--- src/rtl/sram_wport_arbiter_pkg.sv ---
// Shared constants and types for the SRAM write-port controller: lane count,
// requester indices and the layout of the pending pixel word.
package sram_wport_arbiter_pkg;

  localparam int PKG_WWORD = 32;
  localparam int PKG_WADDR = 5;
  localparam int PKG_DEPTH = 24;
  localparam int PKG_WP    = 8;

  function automatic int calc_nb(input int wword, input int wp);
    return wword / wp;
  endfunction

  localparam int PKG_NB = calc_nb(PKG_WWORD, PKG_WP);

  localparam logic R0_PIXEL = 1'b0;
  localparam logic R1_CNN   = 1'b1;

  typedef struct packed {
    logic [PKG_WWORD-1:0] data;
    logic [PKG_NB-1:0]    mask;
    logic [PKG_WADDR-1:0] addr;
    logic                 last;
  } pend_word_t;

  localparam int PEND_W = $bits(pend_word_t);

endpackage

--- src/rtl/sram_wport_rr2.sv ---
// Two-way round-robin arbiter; the registered last grant decides ties and
// resets to the CNN side so the pixel requester wins the first tie.
module sram_wport_rr2
  import sram_wport_arbiter_pkg::*;
(
  input  logic       clk,
  input  logic       rstn,
  input  logic [1:0] i_req,
  output logic [1:0] o_gnt
);

  logic r_last;

  // Grant decode: a lone requester wins, a tie goes to the one not served last.
  always_comb begin
    o_gnt = 2'b00;
    case (i_req)
      2'b01:   o_gnt = 2'b01;
      2'b10:   o_gnt = 2'b10;
      2'b11:   o_gnt = (r_last == R1_CNN) ? 2'b01 : 2'b10;
      default: o_gnt = 2'b00;
    endcase
  end

  // Remember which requester was served most recently.
  always_ff @(posedge clk or negedge rstn) begin
    if (!rstn) begin
      r_last <= R1_CNN;
    end else if (o_gnt[R0_PIXEL]) begin
      r_last <= R0_PIXEL;
    end else if (o_gnt[R1_CNN]) begin
      r_last <= R1_CNN;
    end else begin
      r_last <= r_last;
    end
  end

endmodule

--- src/rtl/sram_wport_arbiter.sv ---
// SRAM write-port controller: packs pixel bytes into masked words and shares
// the single write port round-robin with the CNN writer (pending word uses package widths).
module sram_wport_arbiter
  import sram_wport_arbiter_pkg::*;
#(
  parameter  int WWORD = PKG_WWORD,
  parameter  int WADDR = PKG_WADDR,
  parameter  int DEPTH = PKG_DEPTH,
  parameter  int WP    = PKG_WP,
  localparam int NB    = WWORD / WP
) (
  input  logic             clk,
  input  logic             rstn,
  input  logic             px_sof,
  input  logic             px_valid,
  output logic             px_ready,
  input  logic [WP-1:0]    px_data,
  input  logic             px_last,
  output logic             px_done,
  input  logic             wr_valid,
  output logic             wr_ready,
  input  logic [WADDR-1:0] wr_addr,
  input  logic [WWORD-1:0] wr_data,
  input  logic [NB-1:0]    wr_be,
  output logic             cenb,
  output logic [NB-1:0]    wenb,
  output logic [WADDR-1:0] ab,
  output logic [WWORD-1:0] db
);

  localparam int BCW = (NB > 1) ? $clog2(NB) : 1;

  logic [BCW-1:0]   r_bcnt;
  logic [NB-1:0]    r_mask;
  logic [WWORD-1:0] r_data;
  logic [WADDR-1:0] r_px_addr;
  pend_word_t       r_pend;
  logic             r_pend_valid;

  logic [BCW-1:0]   w_bcnt_base;
  logic [NB-1:0]    w_mask_base;
  logic [WWORD-1:0] w_data_base;
  logic [WADDR-1:0] w_addr_base;
  logic [NB-1:0]    w_mask_new;
  logic [WWORD-1:0] w_data_new;
  logic [WADDR-1:0] w_addr_next;
  logic             w_complete_req;
  logic             w_px_acc;
  logic             w_complete;
  logic [1:0]       w_gnt;

  // Start of frame overrides the partial word before the incoming byte is merged.
  always_comb begin
    w_bcnt_base = px_sof ? {BCW{1'b0}}   : r_bcnt;
    w_mask_base = px_sof ? {NB{1'b0}}    : r_mask;
    w_data_base = px_sof ? {WWORD{1'b0}} : r_data;
    w_addr_base = px_sof ? {WADDR{1'b0}} : r_px_addr;
    w_data_new  = w_data_base;
    w_data_new[w_bcnt_base*WP +: WP] = px_data;
    w_mask_new  = w_mask_base;
    w_mask_new[w_bcnt_base] = 1'b1;
    w_complete_req = px_valid & ((w_bcnt_base == BCW'(NB-1)) | px_last);
    w_addr_next = (w_addr_base == WADDR'(DEPTH-1)) ? {WADDR{1'b0}} : (w_addr_base + WADDR'(1));
  end

  // Stall only when a finished word would overwrite an unissued pending word.
  assign px_ready   = ~(r_pend_valid & w_complete_req & ~w_gnt[R0_PIXEL]);
  assign w_px_acc   = px_valid & px_ready;
  assign w_complete = w_complete_req & px_ready;
  assign wr_ready   = w_gnt[R1_CNN];

  sram_wport_rr2 u_rr2 (
    .clk   (clk),
    .rstn  (rstn),
    .i_req ({wr_valid, r_pend_valid}),
    .o_gnt (w_gnt)
  );

  // Byte packer: lane counter, partial word, mask and wrapping pixel address.
  always_ff @(posedge clk or negedge rstn) begin
    if (!rstn) begin
      r_bcnt    <= {BCW{1'b0}};
      r_mask    <= {NB{1'b0}};
      r_data    <= {WWORD{1'b0}};
      r_px_addr <= {WADDR{1'b0}};
    end else if (w_px_acc) begin
      if (w_complete_req) begin
        r_bcnt    <= {BCW{1'b0}};
        r_mask    <= {NB{1'b0}};
        r_data    <= {WWORD{1'b0}};
        r_px_addr <= w_addr_next;
      end else begin
        r_bcnt    <= w_bcnt_base + BCW'(1);
        r_mask    <= w_mask_new;
        r_data    <= w_data_new;
        r_px_addr <= w_addr_base;
      end
    end else if (px_sof) begin
      r_bcnt    <= {BCW{1'b0}};
      r_mask    <= {NB{1'b0}};
      r_data    <= {WWORD{1'b0}};
      r_px_addr <= {WADDR{1'b0}};
    end else begin
      r_bcnt    <= r_bcnt;
      r_mask    <= r_mask;
      r_data    <= r_data;
      r_px_addr <= r_px_addr;
    end
  end

  // Single-entry pending word; a new completion may refill it in its grant cycle.
  always_ff @(posedge clk or negedge rstn) begin
    if (!rstn) begin
      r_pend_valid <= 1'b0;
      r_pend       <= '0;
    end else if (w_complete) begin
      r_pend_valid <= 1'b1;
      r_pend       <= '{data: w_data_new, mask: w_mask_new, addr: w_addr_base, last: px_last};
    end else if (w_gnt[R0_PIXEL]) begin
      r_pend_valid <= 1'b0;
      r_pend       <= r_pend;
    end else begin
      r_pend_valid <= r_pend_valid;
      r_pend       <= r_pend;
    end
  end

  // SRAM write-port register: one active-low strobe per granted write.
  always_ff @(posedge clk or negedge rstn) begin
    if (!rstn) begin
      cenb    <= 1'b1;
      wenb    <= {NB{1'b1}};
      ab      <= {WADDR{1'b0}};
      db      <= {WWORD{1'b0}};
      px_done <= 1'b0;
    end else if (w_gnt[R0_PIXEL]) begin
      cenb    <= 1'b0;
      wenb    <= ~r_pend.mask;
      ab      <= r_pend.addr;
      db      <= r_pend.data;
      px_done <= r_pend.last;
    end else if (w_gnt[R1_CNN]) begin
      cenb    <= 1'b0;
      wenb    <= ~wr_be;
      ab      <= wr_addr;
      db      <= wr_data;
      px_done <= 1'b0;
    end else begin
      cenb    <= 1'b1;
      wenb    <= {NB{1'b1}};
      ab      <= ab;
      db      <= db;
      px_done <= 1'b0;
    end
  end

endmodule

--- config.mk ---
export PLATFORM = asap7
export DESIGN_NAME = sram_wport_arbiter
export DESIGN_NICKNAME = d
export VERILOG_FILES = /design/src/rtl/sram_wport_arbiter_pkg.sv /design/src/rtl/sram_wport_rr2.sv /design/src/rtl/sram_wport_arbiter.sv
export SDC_FILE = /design/constraint.sdc
export NUM_CORES = 1
export LEC_CHECK = 0
export ABC_AREA = 1
export BUFFER_PORTS_ARGS = -buffer_cell BUFx2_ASAP7_75t_R
export CORE_MARGIN = 2.5
export CORE_UTILIZATION = 57
export CORNER = WC
export DETAILED_ROUTE_END_ITERATION = 10
export GPL_TIMING_DRIVEN = 0
export PLACE_DENSITY_LB_ADDON = 0.1
export SLEW_MARGIN = 5
export SYNTH_ARGS = -nofsm -noshare
export SYNTH_HDL_FRONTEND = slang
export SYNTH_SLANG_ARGS = --single-unit
--- constraint.sdc ---
# times in ps, capacitances in fF
create_clock -name clk -period 980 [get_ports clk]
set_input_delay 49 -clock clk [delete_from_list [all_inputs] [get_ports clk]]
set_output_delay 49 -clock clk [all_outputs]
set_load 1 [all_outputs]
Word level (Yosys, flattened, before mapping)
Index checks and enable logic that the tools add are counted.
{ "word_totals": {"reg_bits": 130, "latchBits": 0, "ram_bits": 0, "romBits": 0, "input_bits": 55, "out_inout_bits": 45, "word_cells": 72, "n_memories": 0} }
{ "op_classes": {"n_addsub": 3, "multipliers": 0, "div": 0, "n_lt_le_gt_ge": 2, "eq_ne": 5, "n_shift": 2, "n_mux": 31, "n_bitwise": 11, "reduce_logical": 3} }
{ "op_table": {"columns": ["op", "count"], "rows": [
  ["2-to-1 mux 32 bit", 5],
  ["negation 5 -> 34 bit", 1],
  ["variable shift 8 x 34 -> 32 bit (first input constant)", 1],
  ["variable part select 8 x 34 -> 32 bit", 1],
  ["bitwise mux 32 bit", 1],
  ["2-to-1 mux 5 bit", 6],
  ["2-to-1 mux 4 bit", 5],
  ["2-to-1 mux 1 bit", 8],
  ["2-to-1 mux 2 bit", 4],
  ["inverter 4 bit", 2],
  ["equality test 2 bit (second input constant)", 3],
  ["case mux 2 bit (3 select lines)", 1],
  ["adder 5 x 1 -> 5 bit (second input constant)", 1],
  ["bitwise AND 1 bit", 5],
  ["equality test 5 bit (second input constant)", 1],
  ["OR 4 bit", 1],
  ["nonzero test 2 bit", 2],
  ["< comparator 2 x 3 -> 1 bit (second input constant)", 1],
  ["adder 2 x 1 -> 2 bit (second input constant)", 1],
  ["demux 1 bit (select 2 bit)", 1],
  ["equality test 2 x 1 -> 1 bit (second input constant)", 1],
  ["greater-or-equal comparator 2 x 1 -> 1 bit (second input constant)", 1],
  ["inverter 1 bit", 2],
  ["logical AND 1 bit", 1],
  ["OR 1 bit", 1]
]} }

Depth between registers and ports, before layout
Gate-level depths: netlist (run 1).
{ "logic_depth": {"word_depth": 9, "depth_mapped": 8, "mapped_depth_nobuf": 6} }

Modules after synthesis
A second synthesis (run 1) with hierarchy kept.
{ "unflattened": {"cells_unflattened": 621, "hier_area_um2": 94.653} }
{ "by_module_without_submodules": {"columns": ["module", "instances", "cells_per_inst", "area_per_inst_um2", "seq_area_each_um2"], "rows": [
  ["sram_wport_arbiter", 1, 614, 93.662, 48.901],
  ["sram_wport_rr2", 1, 7, 0.991, 0.379]
]} }

Worst setup path before layout (run 1)
No wires, ideal clock.
{ "synth_timing": {"path_type": "reg2reg", "startpoint": "reg r_bcnt[0]", "endpoint": "reg r_mask[3]", "setup_ps": 34.3, "arrival_ps": 353.4, "required_ps": 945.7, "path_slack_ps": 592.3, "path_stages_with_launch": 7, "path_buffers": 1, "period_less_slack_ps": 387.7, "cell_sequence": "DFFASRHQNx1 NOR2x2 AOI21x1 NOR2x2 NAND2x2 BUFx6f AND3x4"} }
{ "synth_via": {"elab_chain_cells": 9, "elab_cells_between_ends": 16, "cone_classes": "order compare (2); eq/ne (1); mux (5); bitwise (7); reduce/logical (1)"} }
{ "synth_rtl": {"columns": ["item", "line", "source"], "rows": [
  ["from (decl)", "sram_wport_arbiter.sv:33", "logic [BCW-1:0] r_bcnt;"],
  ["from (signal assigned)", "sram_wport_arbiter.sv:82", "r_bcnt <= {BCW{1'b0}};"],
  ["from (signal assigned)", "sram_wport_arbiter.sv:88", "r_bcnt <= {BCW{1'b0}};"],
  ["from (signal assigned)", "sram_wport_arbiter.sv:93", "r_bcnt <= w_bcnt_base + BCW'(1);"],
  ["2-to-1 mux 2 bit *", null, null],
  ["branches (longest 7 deep; another with < comparator 2 x 3 -> 1 bit)", null, null],
  ["2-to-1 mux 4 bit *", "sram_wport_arbiter.sv:86", "end else if (w_px_acc) begin"],
  ["to (signal assigned)", "sram_wport_arbiter.sv:83", "r_mask <= {NB{1'b0}};"],
  ["to (signal assigned)", "sram_wport_arbiter.sv:89", "r_mask <= {NB{1'b0}};"],
  ["to (signal assigned)", "sram_wport_arbiter.sv:94", "r_mask <= w_mask_new;"],
  ["to (decl)", "sram_wport_arbiter.sv:34", "logic [NB-1:0] r_mask;"]
]} }
Mark *: on every way between the ends.
A chain may end at the register's enable or synchronous reset.

Final worst setup path (run 1)
{ "layout_timing": {"startpoint": "reg r_bcnt[0]", "endpoint": "out px_ready"} }
{ "layout_via": {"elab_chain_cells": 7} }
{ "layout_rtl": {"columns": ["item", "line", "source"], "rows": [
  ["2-to-1 mux 2 bit", null, null],
  ["equality test 2 bit", "sram_wport_arbiter.sv:62", "w_complete_req = px_valid & ((w_bcnt_base == BCW'(NB-1)) | px_last);"],
  ["OR 1 bit", "sram_wport_arbiter.sv:62", null],
  ["bitwise AND 1 bit", "sram_wport_arbiter.sv:62", null],
  ["bitwise AND 1 bit (2 in a row)", "sram_wport_arbiter.sv:67", "assign px_ready = ~(r_pend_valid & w_complete_req & ~w_gnt[R0_PIXEL]);"],
  ["inverter 1 bit", "sram_wport_arbiter.sv:67", null],
  ["to (decl)", "sram_wport_arbiter.sv:16", "output logic px_ready,"]
]} }
Every way passes these cells.

==> results of run 1 <==
==> cells in the final DEF, fill, tap and decap left out <==
master	count
INVx3_ASAP7_75t_R	4
INVx4_ASAP7_75t_R	2
OR2x2_ASAP7_75t_R	10
OAI21x1_ASAP7_75t_R	55
NOR2x2_ASAP7_75t_R	2
OA21x2_ASAP7_75t_R	62
AO21x1_ASAP7_75t_R	42
BUFx2_ASAP7_75t_R	236
TIEHIx1_ASAP7_75t_R	130
AOI21x1_ASAP7_75t_R	5
BUFx4_ASAP7_75t_R	1
OAI22x1_ASAP7_75t_R	63
BUFx6f_ASAP7_75t_R	6
NOR3x1_ASAP7_75t_R	1
BUFx3_ASAP7_75t_R	6
XNOR2x2_ASAP7_75t_R	1
AND2x2_ASAP7_75t_R	4
XOR2x2_ASAP7_75t_R	1
INVx1_ASAP7_75t_R	89
NAND2x1_ASAP7_75t_R	56
BUFx8_ASAP7_75t_R	3
NAND3x1_ASAP7_75t_R	2
AND3x1_ASAP7_75t_R	2
BUFx24_ASAP7_75t_R	1
BUFx10_ASAP7_75t_R	20
AOI22x1_ASAP7_75t_R	4
BUFx16f_ASAP7_75t_R	1
NAND2x2_ASAP7_75t_R	1
INVx2_ASAP7_75t_R	4
AND3x4_ASAP7_75t_R	1
AO22x1_ASAP7_75t_R	2
DFFASRHQNx1_ASAP7_75t_R	130
BUFx4f_ASAP7_75t_R	1
NOR2x1_ASAP7_75t_R	80
==> report_power, final <==
group | leakage (nW) | switching [W] | total [W] | internal, W
registers | 270 | 0.00000704 | 0.000104 | 0.0000972
logic | 899 | 0.0000377 | 0.0000681 | 0.0000296
clock network | 105 | 0.0000480 | 0.000129 | 0.0000810
total | 1270 | 0.0000927 | 0.000302 | 0.000208
==> final cells by class <==
cell class | count | area [um^2] | share of cell area
Tie cell | 130 | 5.69 | 0.0443
Buffer | 42 | 3.48 | 0.0272
Multi-Input combinational cell | 394 | 41.8 | 0.326
Clock inverter | 6 | 0.467 | 0.00364
Inverter | 93 | 4.13 | 0.0322
Timing Repair Buffer | 207 | 15.8 | 0.124
Tap cell | 94 | 2.74 | 0.0214
Sequential cell | 130 | 49.3 | 0.384
Clock buffer | 26 | 4.86 | 0.0379
==> worst reg2reg max path, stage delays in order (launching register included) <==
cell and delay, ps:
DFFASRHQNx1_ASAP7_75t_R 112, NOR2x2_ASAP7_75t_R 46, AOI21x1_ASAP7_75t_R 54, NOR2x2_ASAP7_75t_R 49, NAND2x2_ASAP7_75t_R 43, BUFx6f_ASAP7_75t_R 48, AND3x4_ASAP7_75t_R 43
==> metrics by stage <==
stage               total power [W]   util  cells  area [um^2]  setup slack, ps
floorplan                  0.000147      -    789          104              592
global placement           0.000166  0.689    981          114              417
detailed placement         0.000167  0.694    983          115              558
CTS                        0.000302  0.773   1121          128              424
global route               0.000311  0.773   1122          128              403
finish                     0.000302  0.773   1122          128              424
==> logic make-up (layout without fill, tap and decap cells) <==
family / count (synthesis) / in the layout / share of synthesized area
buffers and inverters: 135 / 374 / 0.0771
flip-flops: 130 / 130 / 0.499
AO/OA/AOI/OAI: 233 / 233 / 0.274
other: 1 / 130 / 0.000443
XOR/XNOR: 2 / 2 / 0.00325
AND/OR/NAND/NOR: 159 / 159 / 0.146
==> synthesized netlist by cell type <==
cell type                instances  share of area
NOR2x1_ASAP7_75t_R              80          0.071
OAI21x1_ASAP7_75t_R             55          0.065
AOI22x1_ASAP7_75t_R              4         0.0059
INVx2_ASAP7_75t_R                4         0.0024
AO22x1_ASAP7_75t_R               2         0.0027
OAI22x1_ASAP7_75t_R             63          0.093
AND3x1_ASAP7_75t_R               2         0.0018
NAND2x1_ASAP7_75t_R             56          0.050
BUFx3_ASAP7_75t_R                6         0.0053
BUFx2_ASAP7_75t_R               31          0.023
AO21x1_ASAP7_75t_R              42          0.037
INVx1_ASAP7_75t_R               89          0.039
TIEHIx1_ASAP7_75t_R              1        0.00044
BUFx4f_ASAP7_75t_R               1         0.0012
NAND2x2_ASAP7_75t_R              1         0.0015
AND3x4_ASAP7_75t_R               1         0.0021
NOR2x2_ASAP7_75t_R               2         0.0030
XOR2x2_ASAP7_75t_R               1         0.0016
BUFx6f_ASAP7_75t_R               4         0.0059
OR2x2_ASAP7_75t_R               10         0.0089
XNOR2x2_ASAP7_75t_R              1         0.0016
NAND3x1_ASAP7_75t_R              2         0.0032
AND2x2_ASAP7_75t_R               4         0.0035
AOI21x1_ASAP7_75t_R              5         0.0059
OA21x2_ASAP7_75t_R              62          0.064
DFFASRHQNx1_ASAP7_75t_R        130           0.50
NOR3x1_ASAP7_75t_R               1         0.0016
==> routing by layer <==
| metal | vias to the layer above | GRT usage | share of wire |
|---|---|---|---|
| M7 | - | 0 | 0 |
| M1 | 2743 | - | - |
| M6 | 0 | 0 | 0 |
| M4 | 69 | 0.0276 | 0.13 |
| M3 | 567 | 0.175 | 0.49 |
| M5 | 2 | 0.0225 | 0.029 |
| M2 | 4156 | 0.206 | 0.36 |
==> state kept, by name, summed over array words and instances, names as in the netlist <==
| name | flops |
|---|---|
| u_rr2.r_last | 1 |
| ab | 5 |
| r_bcnt | 2 |
| r_pend | 42 |
| r_pend_valid | 1 |
| cenb | 1 |
| px_done | 1 |
| r_px_addr | 5 |
| r_mask | 4 |
| wenb | 4 |
| r_data | 32 |
| db | 32 |
==> how the worst min path moves through the flow <==
stage	start	cells past startpoint	endpoint
2_1_floorplan	rstn	0	cenb
3_3_place_gp	wr_be[0]	2	wenb[0]
3_5_place_dp	rstn	1	ab[0]
4_1_cts	px_sof	4	r_bcnt[1]
5_1_grt	px_valid	4	r_bcnt[1]
6_report	px_valid	4	r_bcnt[1]
==> results.txt, run 1 <==
The critical path is of the flip-flop to output pin type. The overall die area came out at around 330 um^2. The routed design could run at a clock period as short as between 500 and 600 ps.

The die is around 18 um tall. Setup violations remaining at the end of the flow were counted as 0. The wire length on M4 came out at between 200 and 300 um. Of the cells placed in the final design, the portion with a size suffix greater than 1 is 0.357.

Among cell families on the critical path, the largest total delay comes from simple AND/OR/NAND/NOR gates. The upper clock frequency limit is roughly 1.8 GHz. The area of the core is approximately 170 um^2. The I/O pin total is 100. The combined global-route utilization of all metal layers came out at 0.0884.

Wire segments on M3 add up to approximately 1200 um in the final route. The leakage power came out at between 1000 and 1500 nW. The depth of the worst register-to-register path is 6.

The via count of the first global-routing pass is between 6000 and 7000. In this run the register-to-register setup slack is between 500 and 600 ps. The insertion delay to the later sink of the worst-skew pair is approximately 120 ps.

The peak supply drop came out at between 0.001 and 0.0015 V. The critical path data arrival time is 507 ps. The largest fanout on the critical path is 10.

The routed design has 2370 um of wire. The synthesized cell area came out at about 99 um^2. The detailed router finished its first iteration with between 150 and 200 violations.

In the routed layout, each cell is associated on average with a via count of 6.72. The M2 routed wirelength after detailed routing is 848 um. The number of vias after detailed routing is 7537. In the finished design, the share of the clock period the worst path needs comes to 0.567. The buffer count from post-CTS setup fixing came out at 0. Traced cell by cell, the critical path runs through NOR2x2, AOI21x1, NOR2x2, BUFx2, NAND2x1, BUFx2. The routed wirelength normalized by instance count is ~2.1 um. The worst setup path is captured at an output pin. The worst setup path is launched from a flip-flop.

The end of the worst register-to-register path is r_mask[3]. The largest individual stage delay along the critical path comes from the cell DFFASRHQNx1_ASAP7_75t_R. The largest incremental delay on the critical path is around 110 ps.

The power per cell area is 2350 nW/um^2. The first global-routing pass estimated about 3700 um of wire. The count of nets left with antenna violations after detail routing came out at 0.

The HPWL after detailed placement came out at 1730 um. The critical path crosses 6 cells after its start point. TritonCTS built the clock tree.

Between clock sinks in the finished design, the worst skew comes to about 7.5 ps. The worst-case clock buffer depth is 2. The root buffer cell chosen for the clock tree is BUFx4_ASAP7_75t_R. The worst hold margin is 7.80 ps. In this run the critical register-to-register path is launched from r_bcnt[0]. The count of endpoints failing hold in the final timing report is 0. The number of fill cells in the layout came out at between 700 and 800. The number of clock sinks is 130. Synthesis instantiated 27 different standard cells from the library. Setup repair after global routing left no endpoint under its margin.

The critical path ends at px_ready. The final routed DRC violation total came out at 0. The starting density of the core came out at 0.595.

Data on the critical path is required at its endpoint by 931 ps. The TritonCTS buffer count is 17. The number of buffers and inverters on the critical path is 2.

Adding up every negative setup slack in the final design gives 0 ps. After clock tree synthesis, the clock-pin slew on the worst setup and hold paths is 22 ps. The pin count of the biggest net entering global routing is 49. The path class of the tightest hold or removal check is input pin to flip-flop.

For this run, the detailed router's first-pass iteration total came to 4. The relative max-transition margin is 0.493. Synthesis produced a netlist whose cell count is 660. Relative to the synthesized area, the layout overhead comes to 29.9%.

The number of buffers added to fix hold violations after cts came out at 106. The flip-flop and latch count after synthesis is 130. The proportion of synthesized chip area in sequential cells is 0.499.

The die is between 15 and 20 um wide. The number of antenna diodes in the final layout is 0. The actual slew at the worst max-slew pin came out at 162 ps. The count of buffers inserted at the top-level ports came out at 98. The post-layout net count came out at 1070. The flow ran to the end, and the final reports show no timing, DRC or antenna violations.

Tracing the worst setup path back leads to its startpoint at r_bcnt[0]. The row count came out at 47. Summed over all layers, the global routing overflow is 0. The total number of yosys warnings is 1.

The number of slew-limit violations in the final report came to 0. The depth of the CTS H-tree came out at 4. The average cell area after synthesis is between 0.1 and 0.15 um^2. The routability-driven placement congestion ratio is 0.580.

The max-cap violation count came out at 0.
Note: power is estimated with default switching activity, not from simulation.
==> run 2, diff against run 1 <==
Settings changed: CORE_UTILIZATION 57 to 53.
Clock period 980 ps to 499 ps, I/O delays scaled along.
==> run 2 against run 1 <==
First-iteration DRC count decreased by 27%. Non-clock buffer count increased by 60. Utilization decreased by 3.8 points. Worst setup slack got worse by 400 ps. Die area increased by 5.4%. Sequential share of layout area decreased by 1.2 points. Clock power increased by 85%. Clock skew increased by 0.32 ps. Via count increased by 2.9%. Combinational power increased by 110%. Final cell count increased by 5.6%. Wire length increased by 1.1%. Critical endpoint unchanged. Largest cell class unchanged.
==> results.txt, run 2 (synthesis results as in run 1) <==
The routed wirelength normalized by instance count was 2.02 um (-4.3%). The total instance count after detailed placement is 987 (+0.41%). The final-report setup violation count came out at 0 (unchanged).

The area of the core came out at 180 um^2 (+8.6%). The peak supply drop came out at 0.00192 V (+84%). The startpoint type of the worst setup path is a flip-flop. In the final layout, the registers with the most flip-flops are r_pend: 42 flops, db: 32 flops, r_data: 32 flops. TritonCTS built the clock tree. The post-layout net count came out at 1130 (+5.6%). The wire length on M4 came out at 243 um (-18%).

The final wirelength came to 2400 um (+1.1%). The cell with the largest stage delay on the worst path is DFFASRHQNx1_ASAP7_75t_R. The share of the clock period used by the worst path is 0.957.

The violation count after the first detailed-route iteration came out at 130 (-27%). The flow ran to the end, and the final reports show no timing, DRC or antenna violations. Setup repair after global routing left no endpoint under its margin.

The largest fanout on the critical path came out at 10 (unchanged). The pin count of the biggest net entering global routing is 53 (+8.2%). The cell family contributing the most delay on the critical path is flip-flops. The insertion delay to the later sink of the worst-skew pair came out at 124 ps (about the same).

The clock-pin transition on the worst setup and hold timing paths came out at 22 ps (about the same). The total inserted antenna cells is 0 (unchanged). The critical path goes through NOR2x2, AOI21x1, NOR2x2, BUFx2, NAND2x1, BUFx2.

The combined global-route utilization of all metal layers came to 0.0845 (-0.00396). The largest incremental delay on the critical path came out at 99 ps (-14 ps). The count of endpoints failing hold in the final timing report came out at 0 (unchanged). The M2 routed wirelength after detailed routing came out at 829 um (-2.2%). Leaving out fill and tap cells, the most frequent cells in the layout are BUFx2_ASAP7_75t_R (294), DFFASRHQNx1_ASAP7_75t_R (130), TIEHIx1_ASAP7_75t_R (130), INVx1_ASAP7_75t_R (88), NOR2x1_ASAP7_75t_R (80).

The M3 layer wire length in the routed design came out at 1240 um (+7.4%). The library cell used most frequently in the layout, excluding fill and tap cells, is BUFx2_ASAP7_75t_R. The CTS root buffer is BUFx4_ASAP7_75t_R. The final total negative setup slack is 0 ps (unchanged).

The worst setup slack before clock tree synthesis came out at 71.8 ps (-486 ps). The number of flip-flops in the largest register is 42 (unchanged). The overall overflow remaining after global route came to 0 (unchanged). The worst setup path is captured at an output pin.

The number of vias after detailed routing is 7754 (+2.9%). The final worst slack came to 21.4 ps (-403 ps). The worst-case clock buffer depth is 2 (unchanged). In this run the worst setup path begins at r_bcnt[0]. The power per cell area came to 4420 nW/um^2 (+88%).

The final cell count without fillers is 1185 (+5.6%). The routability-driven placement congestion ratio is 0.558 (-3.7%). The max-cap violation count came out at 0 (unchanged). The number of buffers and inverters on the critical path is 2 (unchanged). The setup clock skew after layout is 7.87 ps (+0.321 ps).

The number of clock sinks came to 130 (unchanged). The row count is 49 (+4.3%). The I/O pin total came out at 100 (unchanged).

The worst hold margin came to 0.710 ps (-7.09 ps). The worst hold path begins at px_sof. The number of fill cells in the layout came out at 887 (+20%).

The leakage power was 1330 nW (+4.4%). The worst register-to-register path begins at r_bcnt[0]. The detail-routed via count per cell came out at 6.54 (-2.6%). The critical path data arrival time was 453 ps (-54 ps). The length of the first detailed-routing pass in iterations was 4 (unchanged). For this run, the top clock speed supported by timing is approximately 2.1 GHz. The depth of the CTS H-tree came out at 4 (unchanged). The register ranked first by flip-flop count is r_pend. The first-pass GRT wire length came to 3790 um (+1.6%).

The share of layout cells above drive strength 1 came to 0.393 (+0.0358). The TritonCTS buffer count is 17 (unchanged). The data required time at the worst endpoint came out at 474 ps (-457 ps). The actual slew at the worst max-slew pin is 162 ps (-0.577 ps). The die height is 18.6 um (+2.7%). The horizontal die dimension was 18.6 um (+2.7%). The count of buffers inserted at the top-level ports is 98 (unchanged). The HPWL after detailed placement is 1700 um (-1.5%).

The class of the tightest hold or removal check is input pin to flip-flop. The number of slew-limit violations in the final report was 0 (unchanged). The relative max-transition margin was 0.495 (+0.00180).

The starting density of the core came out at 0.548 (-0.0470). The count of nets left with antenna violations after detail routing is 0 (unchanged). The type of the worst setup path is flip-flop to output pin. The post-layout minimum cycle time came out at about 480 ps. The overall die area came to 348 um^2 (+5.4%). The via count of the first global-routing pass came to 7338 (+6.3%). The synthesis-to-layout area growth is 34.1%. The final routed DRC violation total is 0 (unchanged).
-- run 2: changes by cell type in the layout (fill, tap and decap cells not counted) --
cell	before	now
BUFx2_ASAP7_75t_R	236	294
BUFx8_ASAP7_75t_R	3	0
INVx4_ASAP7_75t_R	2	5
INVx5_ASAP7_75t_R	0	2
BUFx10_ASAP7_75t_R	20	19
INVx1_ASAP7_75t_R	89	88
INVx2_ASAP7_75t_R	4	5
-- run 2: per-stage QoR --
stage | util | area, um^2 | power, W
detailed placement | 0.640 | 115 | 0.000328
CTS | 0.733 | 132 | 0.000586
global placement | 0.635 | 114 | 0.000325
finish | 0.735 | 132 | 0.000585
floorplan | - | 104 | 0.000289
global route | 0.735 | 132 | 0.000603
-- run 2: final timing paths --
check | endpoint | slack, ps | cells after the start
setup / recovery | px_ready | 21 | 6
hold / removal | r_pend[1] | 0.7 | 5
setup reg to reg | r_mask[3] | 70 | 7
hold reg to reg | r_pend[2] | 82 | 1
max in group asynchronous | r_pend[18] | 298 | 8
min in group asynchronous | db[29] | 12 | 6
-- run 2: power breakdown --
group / internal, W / switching, W / leakage, nW
clock network: 0.000138 / 0.000101 / 97.1
registers: 0.000191 / 0.0000134 / 270
logic: 0.0000646 / 0.0000759 / 964
-- run 2: area by class of cell --
cell class / instances / area [um^2] / share of cell area
Buffer: 42 / 3.48 / 0.0263
Clock buffer: 20 / 3.98 / 0.0301
Clock inverter: 11 / 0.933 / 0.00705
Inverter: 93 / 4.14 / 0.0313
Multi-Input combinational cell: 394 / 41.8 / 0.316
Sequential cell: 130 / 49.3 / 0.372
Tap cell: 98 / 2.86 / 0.0216
Tie cell: 130 / 5.69 / 0.0430
Timing Repair Buffer: 267 / 20.2 / 0.153
-- run 2: layer usage --
| metal | vias to the layer above | share of wire | track usage |
|---|---|---|---|
| M3 | 565 | 0.52 | 0.181 |
| M7 | - | 0 | 0 |
| M5 | 2 | 0.035 | 0.0244 |
| M4 | 81 | 0.10 | 0.0212 |
| M1 | 2862 | - | - |
| M6 | 0 | 0 | 0 |
| M2 | 4244 | 0.35 | 0.183 |
-- run 2: tightest hold or removal path, cell delays in order --
cell and delay (ps):
BUFx2_ASAP7_75t_R 21, BUFx6f_ASAP7_75t_R 25, NOR2x1_ASAP7_75t_R 31, NAND2x1_ASAP7_75t_R 29, OAI21x1_ASAP7_75t_R 13
-- run 2: repair_timing --
| action | in CTS | in global routing |
|---|---|---|
| hold buffers | 160 | 0 |
| endpoints found under the setup margin | 1 | 2 |
| setup buffers | 3 | 4 |
| pin swaps | 1 | 2 |
| hold endpoints to repair | 186 | 0 |
==> run 3, diff against run 2 <==
Settings changed: BUFFER_PORTS_ARGS -buffer_cell BUFx2_ASAP7_75t_R to -buffer_cell BUFx4_ASAP7_75t_R, CORE_MARGIN 2.5 to 3.
==> run 3 against run 2 <==
Via count fell by 1.5%. Register-to-register slack lost 29 ps. Critical path depth shrank 1. Largest cell class unchanged. Global-route usage is 0.55 points lower.
==> results.txt, run 3 (synthesis results as in run 1) <==
The via count of the first global-routing pass came out at 7155 (-2.5%). The class of the tightest hold or removal check is input pin to flip-flop. The clock-pin transition on the worst setup and hold timing paths is 21 ps (about the same). The final-report setup violation count is 0 (unchanged).

The largest fanout on the critical path is 10 (unchanged). The share of layout cells above drive strength 1 is 0.387 (-0.00585). The die height came out at 19.6 um (+5.4%). The area of placed instances came out at 118 um^2 (+2.6%). The leakage power came out at 1410 nW (+5.7%).

The pin count of the biggest net entering global routing is 49 (-7.5%). The I/O pin total is 100 (unchanged). The detail-routed via count per cell is 6.51 (-0.46%). The combined global-route utilization of all metal layers came out at 0.0790 (-0.00551). The HPWL after detailed placement came out at 1850 um (+8.9%). The final routed DRC violation total came to 0 (unchanged). Traced cell by cell, the critical path runs through INVx2, AO21x1, BUFx2, INVx2, BUFx4. The share of the clock period used by the worst path is 0.947 (-0.0103). The first-pass GRT wire length came out at 3900 um (+3.0%).

The number of slew-limit violations in the final report is 0 (unchanged). The overall die area was 386 um^2 (+11%). Setup repair after global routing left no endpoint under its margin. TritonCTS built the clock tree.

The power per cell area came to 4550 nW/um^2 (+2.8%). Counting stages on the worst path, the most repeated cell is INVx2_ASAP7_75t_R. The final wirelength is 2520 um (+5.1%).

The setup clock skew after layout was 9.77 ps (+1.90 ps). The multi-input gate area in the final layout is 41.8 um^2 (unchanged). The relative max-transition margin came out at 0.533 (+0.0384). The worst-case clock buffer depth was 2 (unchanged). On the critical path, the stage with the largest delay is an instance of DFFASRHQNx1_ASAP7_75t_R. The actual slew at the worst max-slew pin came out at 149 ps (-12.3 ps). The critical path data arrival time was 447 ps (-5 ps). The M2 routed wirelength after detailed routing is 908 um (+9.5%). The kind of end point of the critical path is an output pin. The count of nets left with antenna violations after detail routing is 0 (unchanged). The post-layout net count came to 1118 (-1.1%).

The critical path in this run is classified as flip-flop to output pin. The routability-driven placement congestion ratio is 0.573 (+2.7%). The TritonCTS buffer count is 17 (unchanged). The final total negative setup slack is 0 ps (unchanged). In the layout the commonest cells are BUFx2_ASAP7_75t_R (190), DFFASRHQNx1_ASAP7_75t_R (130), TIEHIx1_ASAP7_75t_R (130), BUFx4_ASAP7_75t_R (98), INVx1_ASAP7_75t_R (87). The starting density of the core was 0.548 (unchanged). The flow ran to the end, and the final reports show no timing, DRC or antenna violations. The number of fill cells in the layout is 832 (-6.2%).

The post-layout minimum cycle time came to 472 ps (-5.15 ps). The count of buffers inserted at the top-level ports is 98 (unchanged). The upper clock frequency limit came out at 2.12 GHz (+1.1%). The wire length on M4 was 255 um (+4.9%). The max-cap violation count came out at 0 (unchanged).

The routed wirelength normalized by instance count came out at 2.15 um (+6.2%). The overall overflow remaining after global route is 0 (unchanged). The number of clock sinks came out at 130 (unchanged).

The most common library cell in the layout ignoring fill and taps is BUFx2_ASAP7_75t_R. The total inserted antenna cells came out at 0 (unchanged). The peak supply drop is 0.00196 V (+1.9%). The register ranked first by flip-flop count is r_pend.

The sequential cell area in the final layout is 49.3 um^2 (unchanged). The largest incremental delay on the critical path came to 108 ps (+9 ps). The synthesis-to-layout area growth is 36.6%.

The number of flip-flops in the largest register came out at 42 (unchanged). The length of the first detailed-routing pass in iterations was 4 (unchanged). The CTS root buffer is BUFx4_ASAP7_75t_R. STA classifies the critical path startpoint as a flip-flop. The largest registers in the layout are r_pend: 42 flops, db: 32 flops, r_data: 32 flops. The data required time at the worst endpoint came to 474 ps (about the same).

The M3 layer wire length in the routed design came out at 1250 um (+0.73%). The count of endpoints failing hold in the final timing report is 0 (unchanged). The row count is 49 (unchanged). The insertion delay to the later sink of the worst-skew pair came out at 124 ps (about the same). The final cell area excluding filler cells came out at 135 um^2 (+1.9%). The area of the core came out at 180 um^2 (unchanged). The violation count after the first detailed-route iteration came out at 96 (-26%). The depth of the CTS H-tree is 4 (unchanged). The horizontal die dimension is 19.6 um (+5.4%). The number of vias after detailed routing is 7640 (-1.5%).
run 3: cell count changes in the layout (fill, tap and decap cells not counted), sizes merged:
cell	delta
INV	-10
BUF	-2
run 3: cell type report:
cell class | count | share of cell area
plain buffers | 41 | 0.0253
clock inverters | 1 | 0.000540
clock buffers | 30 | 0.0391
tie cells | 130 | 0.0422
flip-flops and latches | 130 | 0.365
inverters | 93 | 0.0308
multi-input cells | 394 | 0.310
well taps | 98 | 0.0212
repair buffers | 256 | 0.166
run 3: worst max-delay path: cells and delay by family, from the launching register on:
kind | cells | cell delay (ps)
buffers and inverters | 4 | 174
flip-flops | 1 | 108
AO/OA/AOI/OAI | 1 | 39
run 3: final timing paths:
check | startpoint | endpoint | cells after the start | slack, ps
max | r_pend_valid | wr_ready | 5 | 27
min | px_sof | r_pend[1] | 5 | 5
max reg2reg | r_bcnt[0] | r_mask[3] | 7 | 42
min reg2reg | db[8] | db[8] | 1 | 83
max in group asynchronous | rstn | r_pend[13] | 7 | 359
min in group asynchronous | rstn | ab[0] | 6 | 24
run 3: what timing repair did:
action                                  CTS  global route
endpoints found under the setup margin    2             2
hold buffers                            145             5
pin swaps                                 1             2
setup buffers                             3             3
endpoints found under the hold margin   172             5
run 3: per-layer routing:
metal | global-route usage | part of all wire
M2 | 0.173 | 0.36
M3 | 0.158 | 0.50
M4 | 0.0276 | 0.10
M5 | 0.0251 | 0.043
M6 | 0 | 0
M7 | 0 | 0
run 3: per-stage QoR:
stage | power, W | utilization | worst slack, ps | hold slack, ps | std cells
after floorplan | 0.000289 | - | 111 | -17.9 | 789
after global placement | 0.000336 | 0.651 | 85.1 | 51.9 | 985
after detailed placement | 0.000340 | 0.656 | 77.7 | 36.5 | 987
after CTS | 0.000614 | 0.746 | 0.895 | 0.0156 | 1166
after global routing | 0.000632 | 0.749 | 6.38 | 0.546 | 1173
final | 0.000613 | 0.749 | 26.6 | 4.71 | 1173
run 3: where the power goes:
part	internal, W	switching (W)	leakage (nW)
registers	0.000191	0.0000146	270
clock network	0.000167	0.0000897	106
logic	0.0000741	0.0000758	1030
